[src/rtl/fxp_pkg.sv]
// rtl/fxp_pkg.sv - shared fixed-point types, saturation constants and overflow helper
//
// Purpose: common definitions for the fixed-point arithmetic units.
//   state_t      : accumulator controller states (IDLE, ACCUM, HOLD)
//   fxp_max(n)   : largest signed n-bit value, returned in FXP_MAX_W bits
//   fxp_min(n)   : smallest signed n-bit value, returned in FXP_MAX_W bits
//   fxp_add_ovf  : signed add overflow from the operand and sum sign bits
// Ports: none (package).
package fxp_pkg;

  // Widest datapath the saturation helpers support; callers cast down to N.
  localparam int FXP_MAX_W = 64;

  typedef enum logic [1:0] {
    IDLE  = 2'd0,
    ACCUM = 2'd1,
    HOLD  = 2'd2
  } state_t;

  function automatic logic [FXP_MAX_W-1:0] fxp_max(input int n);
    return (FXP_MAX_W'(1) << (n - 1)) - FXP_MAX_W'(1);
  endfunction

  // Only the low n bits are meaningful: 1 followed by n-1 zeros.
  function automatic logic [FXP_MAX_W-1:0] fxp_min(input int n);
    return FXP_MAX_W'(1) << (n - 1);
  endfunction

  // Overflow when both operands share a sign and the sum's sign differs.
  function automatic logic fxp_add_ovf(input logic a_msb, input logic b_msb,
                                       input logic s_msb);
    return (a_msb == b_msb) && (s_msb != a_msb);
  endfunction

endpackage

[src/rtl/fxp_sat_clamp.sv]
// rtl/fxp_sat_clamp.sv - signed overflow detect and optional clamp of the adder sum
//
// Purpose: derives the next accumulator value from the external adder result.
// Optional feature macro: FXP_ACC_SATURATE_EN (defined: clamp on overflow,
// undefined: wrap modulo 2**N).
// Ports:
//   add_a    in  N  adder operand A (accumulator)
//   add_b    in  N  adder operand B (incoming operand)
//   add_s    in  N  adder sum
//   ovf      out 1  signed overflow of this add
//   next_acc out N  value to load into the accumulator
module fxp_sat_clamp
  import fxp_pkg::*;
#(
  parameter int N = 32
) (
  input  logic [N-1:0] add_a,
  input  logic [N-1:0] add_b,
  input  logic [N-1:0] add_s,
  output logic         ovf,
  output logic [N-1:0] next_acc
);

  assign ovf = fxp_add_ovf(add_a[N-1], add_b[N-1], add_s[N-1]);

`ifdef FXP_ACC_SATURATE_EN
  localparam logic [N-1:0] SAT_MAX = N'(fxp_max(N));
  localparam logic [N-1:0] SAT_MIN = N'(fxp_min(N));

  // On overflow both operands share add_a's sign, so it picks the rail.
  always_comb begin
    next_acc = add_s;
    if (ovf) begin
      next_acc = add_a[N-1] ? SAT_MIN : SAT_MAX;
    end
  end
`else
  assign next_acc = add_s;
`endif

endmodule

[src/rtl/fxp_accumulate_seq.sv]
// rtl/fxp_accumulate_seq.sv - sequential accumulator around an external N-bit adder
//
// Purpose: sums a run of len signed operands using the team's combinational
// adder and returns one total with sticky overflow and carry flags.
// Optional feature macro: FXP_ACC_SATURATE_EN (saturating accumulate).
// Ports:
//   clk, rst_n          clock, asynchronous active-low reset
//   start, len          begin a run of len operands (sampled in IDLE only)
//   in_valid/in_ready   operand stream handshake, in_data operand
//   add_a/add_b/add_ci  adder operands (acc, in_data, 0)
//   add_s/add_co        adder sum and carry-out
//   out_valid/out_ready result handshake
//   out_sum/out_ovf/out_carry result total and sticky flags
//   busy                high in ACCUM and HOLD
module fxp_accumulate_seq
  import fxp_pkg::*;
#(
  parameter int N       = 32,
  parameter int COUNT_W = 8
) (
  input  logic               clk,
  input  logic               rst_n,
  input  logic               start,
  input  logic [COUNT_W-1:0] len,
  input  logic               in_valid,
  output logic               in_ready,
  input  logic [N-1:0]       in_data,
  output logic [N-1:0]       add_a,
  output logic [N-1:0]       add_b,
  output logic               add_ci,
  input  logic [N-1:0]       add_s,
  input  logic               add_co,
  output logic               out_valid,
  input  logic               out_ready,
  output logic [N-1:0]       out_sum,
  output logic               out_ovf,
  output logic               out_carry,
  output logic               busy
);

  state_t             state, state_nxt;
  logic [N-1:0]       acc;
  logic [COUNT_W-1:0] remaining;
  logic               ovf_r;
  logic               carry_r;
  logic               beat;
  logic               beat_ovf;
  logic [N-1:0]       next_acc;

  assign add_a  = acc;
  assign add_b  = in_data;
  assign add_ci = 1'b0;

  assign beat = in_valid && in_ready;

  fxp_sat_clamp #(.N(N)) u_clamp (
    .add_a    (add_a),
    .add_b    (add_b),
    .add_s    (add_s),
    .ovf      (beat_ovf),
    .next_acc (next_acc)
  );

  // State register
  always_ff @(posedge clk or negedge rst_n) begin
    if (!rst_n) begin
      state <= IDLE;
    end else begin
      state <= state_nxt;
    end
  end

  // Next-state logic; a zero-length run goes straight to HOLD with a zero total.
  always_comb begin
    state_nxt = state;
    case (state)
      IDLE:    if (start) state_nxt = (len != '0) ? ACCUM : HOLD;
      ACCUM:   if (beat && remaining == COUNT_W'(1)) state_nxt = HOLD;
      HOLD:    if (out_ready) state_nxt = IDLE;
      default: state_nxt = IDLE;
    endcase
  end

  // Output decode
  always_comb begin
    in_ready  = 1'b0;
    out_valid = 1'b0;
    busy      = 1'b0;
    case (state)
      ACCUM: begin
        in_ready = 1'b1;
        busy     = 1'b1;
      end
      HOLD: begin
        out_valid = 1'b1;
        busy      = 1'b1;
      end
      default: ;
    endcase
  end

  // Accumulator, beat counter and sticky flags
  always_ff @(posedge clk or negedge rst_n) begin
    if (!rst_n) begin
      acc       <= '0;
      remaining <= '0;
      ovf_r     <= 1'b0;
      carry_r   <= 1'b0;
    end else if (state == IDLE && start) begin
      acc       <= '0;
      remaining <= len;
      ovf_r     <= 1'b0;
      carry_r   <= 1'b0;
    end else if (beat) begin
      acc       <= next_acc;
      remaining <= remaining - COUNT_W'(1);
      ovf_r     <= ovf_r | beat_ovf;
      carry_r   <= carry_r | add_co;
    end
  end

  // Registers only change in IDLE/ACCUM, so the result is stable through HOLD.
  assign out_sum   = acc;
  assign out_ovf   = ovf_r;
  assign out_carry = carry_r;

endmodule
[config.mk]
export PLATFORM = asap7
export DESIGN_NAME = fxp_accumulate_seq
export DESIGN_NICKNAME = d
export VERILOG_FILES = /design/src/rtl/fxp_pkg.sv /design/src/rtl/fxp_sat_clamp.sv /design/src/rtl/fxp_accumulate_seq.sv
export SDC_FILE = /design/constraint.sdc
export NUM_CORES = 1
export LEC_CHECK = 0
export BUFFER_PORTS_ARGS = -buffer_cell BUFx2_ASAP7_75t_R
export CAP_MARGIN = 20
export CORE_MARGIN = 0.5
export CORE_UTILIZATION = 35
export CORNER = BC
export CTS_CLUSTER_DIAMETER = 50
export DETAILED_ROUTE_END_ITERATION = 10
export PLACE_DENSITY_LB_ADDON = 0.08
export SYNTH_ARGS = -nofsm -noshare
export SYNTH_HDL_FRONTEND = slang
export SYNTH_SLANG_ARGS = --single-unit
[constraint.sdc]
# times in ps, capacitances in fF
create_clock -name clk -period 280 [get_ports clk]
set_input_delay 42 -clock clk [delete_from_list [all_inputs] [get_ports clk]]
set_output_delay 42 -clock clk [all_outputs]
set_load 3 [all_outputs]
; ---- Word level (Yosys, flattened, before mapping)
; Cells that the tools add are included.
; Widths: inputs -> output; s select.
[totals]
out_inout_bits = 102
in_bits = 78
wordCells = 41
regBits = 44
[op_classes]
muxes = 16
eq_ne = 8
addsub = 1
n_reduce_logical = 9
bitwise_logic = 2
[op_table]
columns = cell, n
row1 = $mux 32, 2
row2 = $mux 8, 2
row3 = $eq 8x1->1 const B, 1
row4 = $mux 2, 4
row5 = $reduce_bool 8->1, 1
row6 = $sub 8x1->8 const B, 1
row7 = $mux 1, 7
row8 = $ne 2x2->1 const B, 3
row9 = $pmux 2 s3, 1
row10 = $logic_and 1x1->1, 4
row11 = $reduce_and 3->1, 1
row12 = $eq 2x1->1 const B, 1
row13 = $eq 2x2->1 const B, 1
row14 = $logic_not 2->1, 1
row15 = $or 1x1->1, 2
row16 = $reduce_bool 2->1, 1
row17 = $reduce_or 2->1, 1
row18 = $eq 1x1->1, 1
row19 = $ne 1x1->1, 1

; ---- Depth between registers and ports, before layout
[logic_depth]
word_depth = 6
depth_mapped = 6
depth_no_buf = 4

; ---- Hierarchy
; From an unflattened synthesis, not the netlist that was laid out.
[hier_totals]
hier_cells = 286
hier_area_um2 = 36.319
[by_module_without_submodules]
columns = mod, area_each_um2, seq_area_each_um2, cells_each, n_inst
row1 = fxp_accumulate_seq, 33.651, 16.680, 250, 1
row2 = fxp_sat_clamp, 2.668, 0.000, 36, 1

; ---- Worst setup path after synthesis
; Ideal clock, no wire load.
[synth_timing]
kind = register -> output
start = register state[0]
end = output busy
path_buffers = 1
t_required_ps = 238.0
setup_slack_ps = 90.8
t_arrival_ps = 147.2
stages_incl_launch_ff = 5
path_cell_list = DFFASRHQNx1 INVx1 AND2x2 BUFx2 OR2x2
[synth_via]
elab_chain_len = 3
word_cells_on_any_way = 4
classes_between = eq/ne (2) / mux (1) / reduce/logical (1)
[synth_lines]
columns = item, line_no
row1 = "start, declared", fxp_accumulate_seq.sv:41  ; state_t state, state_nxt;
row2 = "start signal, assigned", fxp_accumulate_seq.sv:69  ; state <= state_nxt;
row3 = $eq 2x2->1 / $eq 2x1->1 (equally long branches), fxp_accumulate_seq.sv:89  ; case (state)
row4 = $reduce_or 2->1 (no line) *, --
row5 = $mux 1 *, fxp_accumulate_seq.sv:89
row6 = "end, declared", fxp_accumulate_seq.sv:38  ; output logic busy
; Every way passes the cells marked *; elsewhere a longest branch is shown, timed or not.

; ---- Worst setup path after layout
; Ends and elaborated chain as after synthesis.

==> impl_metrics.tcl <==
set metrics [dict create \
    status "finished, final reports clean" \
    viasPerCell 6.139 \
    p_comb_share_pct 54.6 \
    swShare_pct 42.47 \
    rr_worst_depth 4 \
    num-fill-cells 531 \
    avgSynthCellArea_um2 0.1335 \
    ctsResizeCount 0 \
    worstHoldStart "add_s[27]" \
    max_cap_violations 0 \
    p_clk_share_pct 10.5 \
    start_util_pct 35.78 \
    slew_headroom_pct 53.30 \
    port_buffers 116 \
    fp.dieH_um 10.88 \
    regToRegSetupSlack_ps 80 \
    finalSetupViolations 0 \
    wl_m4_um 70 \
    postCtsSetupBuffers 0 \
    p_int_mw 0.6851 \
    yosysSeqAreaShare_pct 48.81 \
    clk_pin_slew_ps 30 \
    yosys.area.top_type_share_pct 48.81 \
    r2r_start "state[1]" \
    min_path_type "input pin to flop" \
    instances_no_fill 418 \
    gp_congestion 0.5096 \
    area_growth_pct 21.24 \
    ant_nets 0 \
    ys.flop_type "DFFASRHQNx1" \
    synth.most_common_cell "BUFx2" \
    ir_drop_mv 5.812 \
    die-area_um2 118.4 \
    synth_warnings 1 \
    skew_ps 3.453 \
    drcViolationCount 0 \
    rsz0062_at_grt "false" \
    synth.distinct_cells 27 \
    synth_area_leaders "DFFASRHQNx1 (49%), BUFx2 (16%), AO32x1 (13%)" \
    path_max_fanout 5 \
    dieWidth_um 10.88 \
    nets 423 \
    async_reset_ff_share_pct 100.0 \
    hold_violations 0 \
    final.min_clock_period_ps 222.2 \
    clk_latency_ps 40 \
    first_global_vias 2485 \
    min_period_over_period_pct 79.36 \
    finalSetupTns_ps 0 \
    dp.cells 410 \
    end_kind "output pin" \
    dr_wl_m3_um 312 \
    ctsHtreeMaxLevel 2 \
    row_count 36 \
    ctsHoldBuffers 0 \
    grt_usage_pct 7.422 \
    netlist_area_um2 34.18 \
    layout-drive-gt1-share_pct 40.17 \
    p_switching_mw 0.5059 \
    routedWlPerCell_um 1.701 \
    regToRegEndpoint "remaining[3]" \
    fmaxAchievable_ghz 4.500 \
    syn_inst 256 \
    start_kind "flop" \
    drt_iter0_drc 72 \
    vias 2566 \
    dpl.hpwl_um 515.6 \
    slew_viol_final 0 \
    clock-sinks 44 \
    crit_type "flop to output pin" \
    worst_slew_pin_slew_ps 149.4 \
    globalRouteOverflowTotal 0 \
    grt_max_degree 45 \
    coreArea_um2 95.53 \
    cts_tree "done" \
    ios 180 \
    whs_path_depth 2 \
    crit_arrival_ps 180 \
    m2Wirelength_um 277 \
    powerDensity_nw_per_um2 28740 \
    antenna_cells 0 \
    grt_pass1_wl_mm 1.152 \
    synth-seq-cells 44 \
    yosysTopAreaCell "DFFASRHQNx1" \
    critical_path_required_ps 238 \
    synthTopCellsByCount "BUFx2 (75), INVx1 (50), DFFASRHQNx1 (44)" \
    holdPathEnd "add_a[27]" \
    drt_first_pass_iters 4 \
    routed_wirelength_um 711 \
    root_buffer "BUFx2" \
    clk_path_buf_depth 2 \
    p_leak_nw 16.52 \
    cts_buffers 5 \
    p_seq_share_pct 34.8 \
]
==> flip-flops by register name, indices dropped and copies added, names as in the netlist <==
| register | cells |
|---|---|
| add_a | 32 |
| out_carry | 1 |
| out_ovf | 1 |
| remaining | 8 |
| state | 2 |
==> logic make-up (layout without fill, tap and decap cells) <==
group	after synthesis	count (layout)	share of synthesized area (%)
buffers and inverters	129	176	24.10
AO/OA/AOI/OAI	55	55	18.98
flip-flops	44	44	48.81
AND/OR/NAND/NOR	26	26	7.850
other	2	45	0.2560
==> worst max path at each step <==
stage	slack (ps)	cells after the start	end	from
2_1_floorplan	91	4	busy	state[0]
3_3_place_gp	86	4	remaining[1]	state[1]
3_5_place_dp	86	4	remaining[1]	state[1]
4_1_cts	56	4	busy	state[0]
5_1_grt	50	4	busy	state[0]
6_report	58	4	busy	state[0]
==> worst max-delay path, cell delays in order, from the launching register on <==
cell,delay [ps]
DFFASRHQNx1,63
INVx1,21
AND2x2,23
OR2x2,16
BUFx2,16
==> per-stage QoR <==
stage	util [%]	instance area (um2)	hold slack [ps]	worst slack (ps)	total power, mW
after floorplan	-	36.06	25.10	90.84	0.9678
after global placement	42.64	40.74	46.70	85.57	1.077
after detailed placement	42.64	40.74	46.38	85.54	1.079
final	43.38	41.44	11.87	57.79	1.191
after global routing	43.38	41.44	8.952	50.33	1.237
after CTS	43.38	41.44	10.18	55.91	1.200
==> layout make-up <==
type / count / area, um2 / share of cell area [%]
clock buffer: 7 / 0.6124 / 1.478
clock inverter: 1 / 0.08748 / 0.2111
inverter: 50 / 2.187 / 5.278
multi-input combinational: 81 / 9.171 / 22.13
sequential: 44 / 16.68 / 40.25
tap: 72 / 2.100 / 5.067
tie: 45 / 1.968 / 4.750
timing repair buffer: 118 / 8.631 / 20.83
==> cell usage in the layout (no fill, tap or decap), types with 2 or more instances in the layout <==
master,count
DFFASRHQNx1,44
AO32x1,37
AO21x1,9
NAND2x1,3
INVx1,50
BUFx3,2
BUFx2,122
AO221x1,4
AND2x2,7
AND4x1,2
AND3x1,5
TIEHIx1,44
==> power groups by stage <==
stage               Clock, mW  Combinational, mW  Sequential [mW]
finish                  0.125              0.651            0.415
global route            0.134              0.681            0.421
CTS                     0.129              0.656            0.415
detailed placement          0              0.656            0.423
global placement            0              0.654            0.423
floorplan                   0              0.551            0.416
==> per-layer routing <==
layer / track usage, % / share of wire (%)
M7: 0 / 0
M6: 0.5556 / 0.28
M5: 3.122 / 6.6
M4: 3.248 / 9.8
M3: 13.47 / 44
M2: 16.60 / 39
No activity file was read; power rests on OpenSTA's default activity.
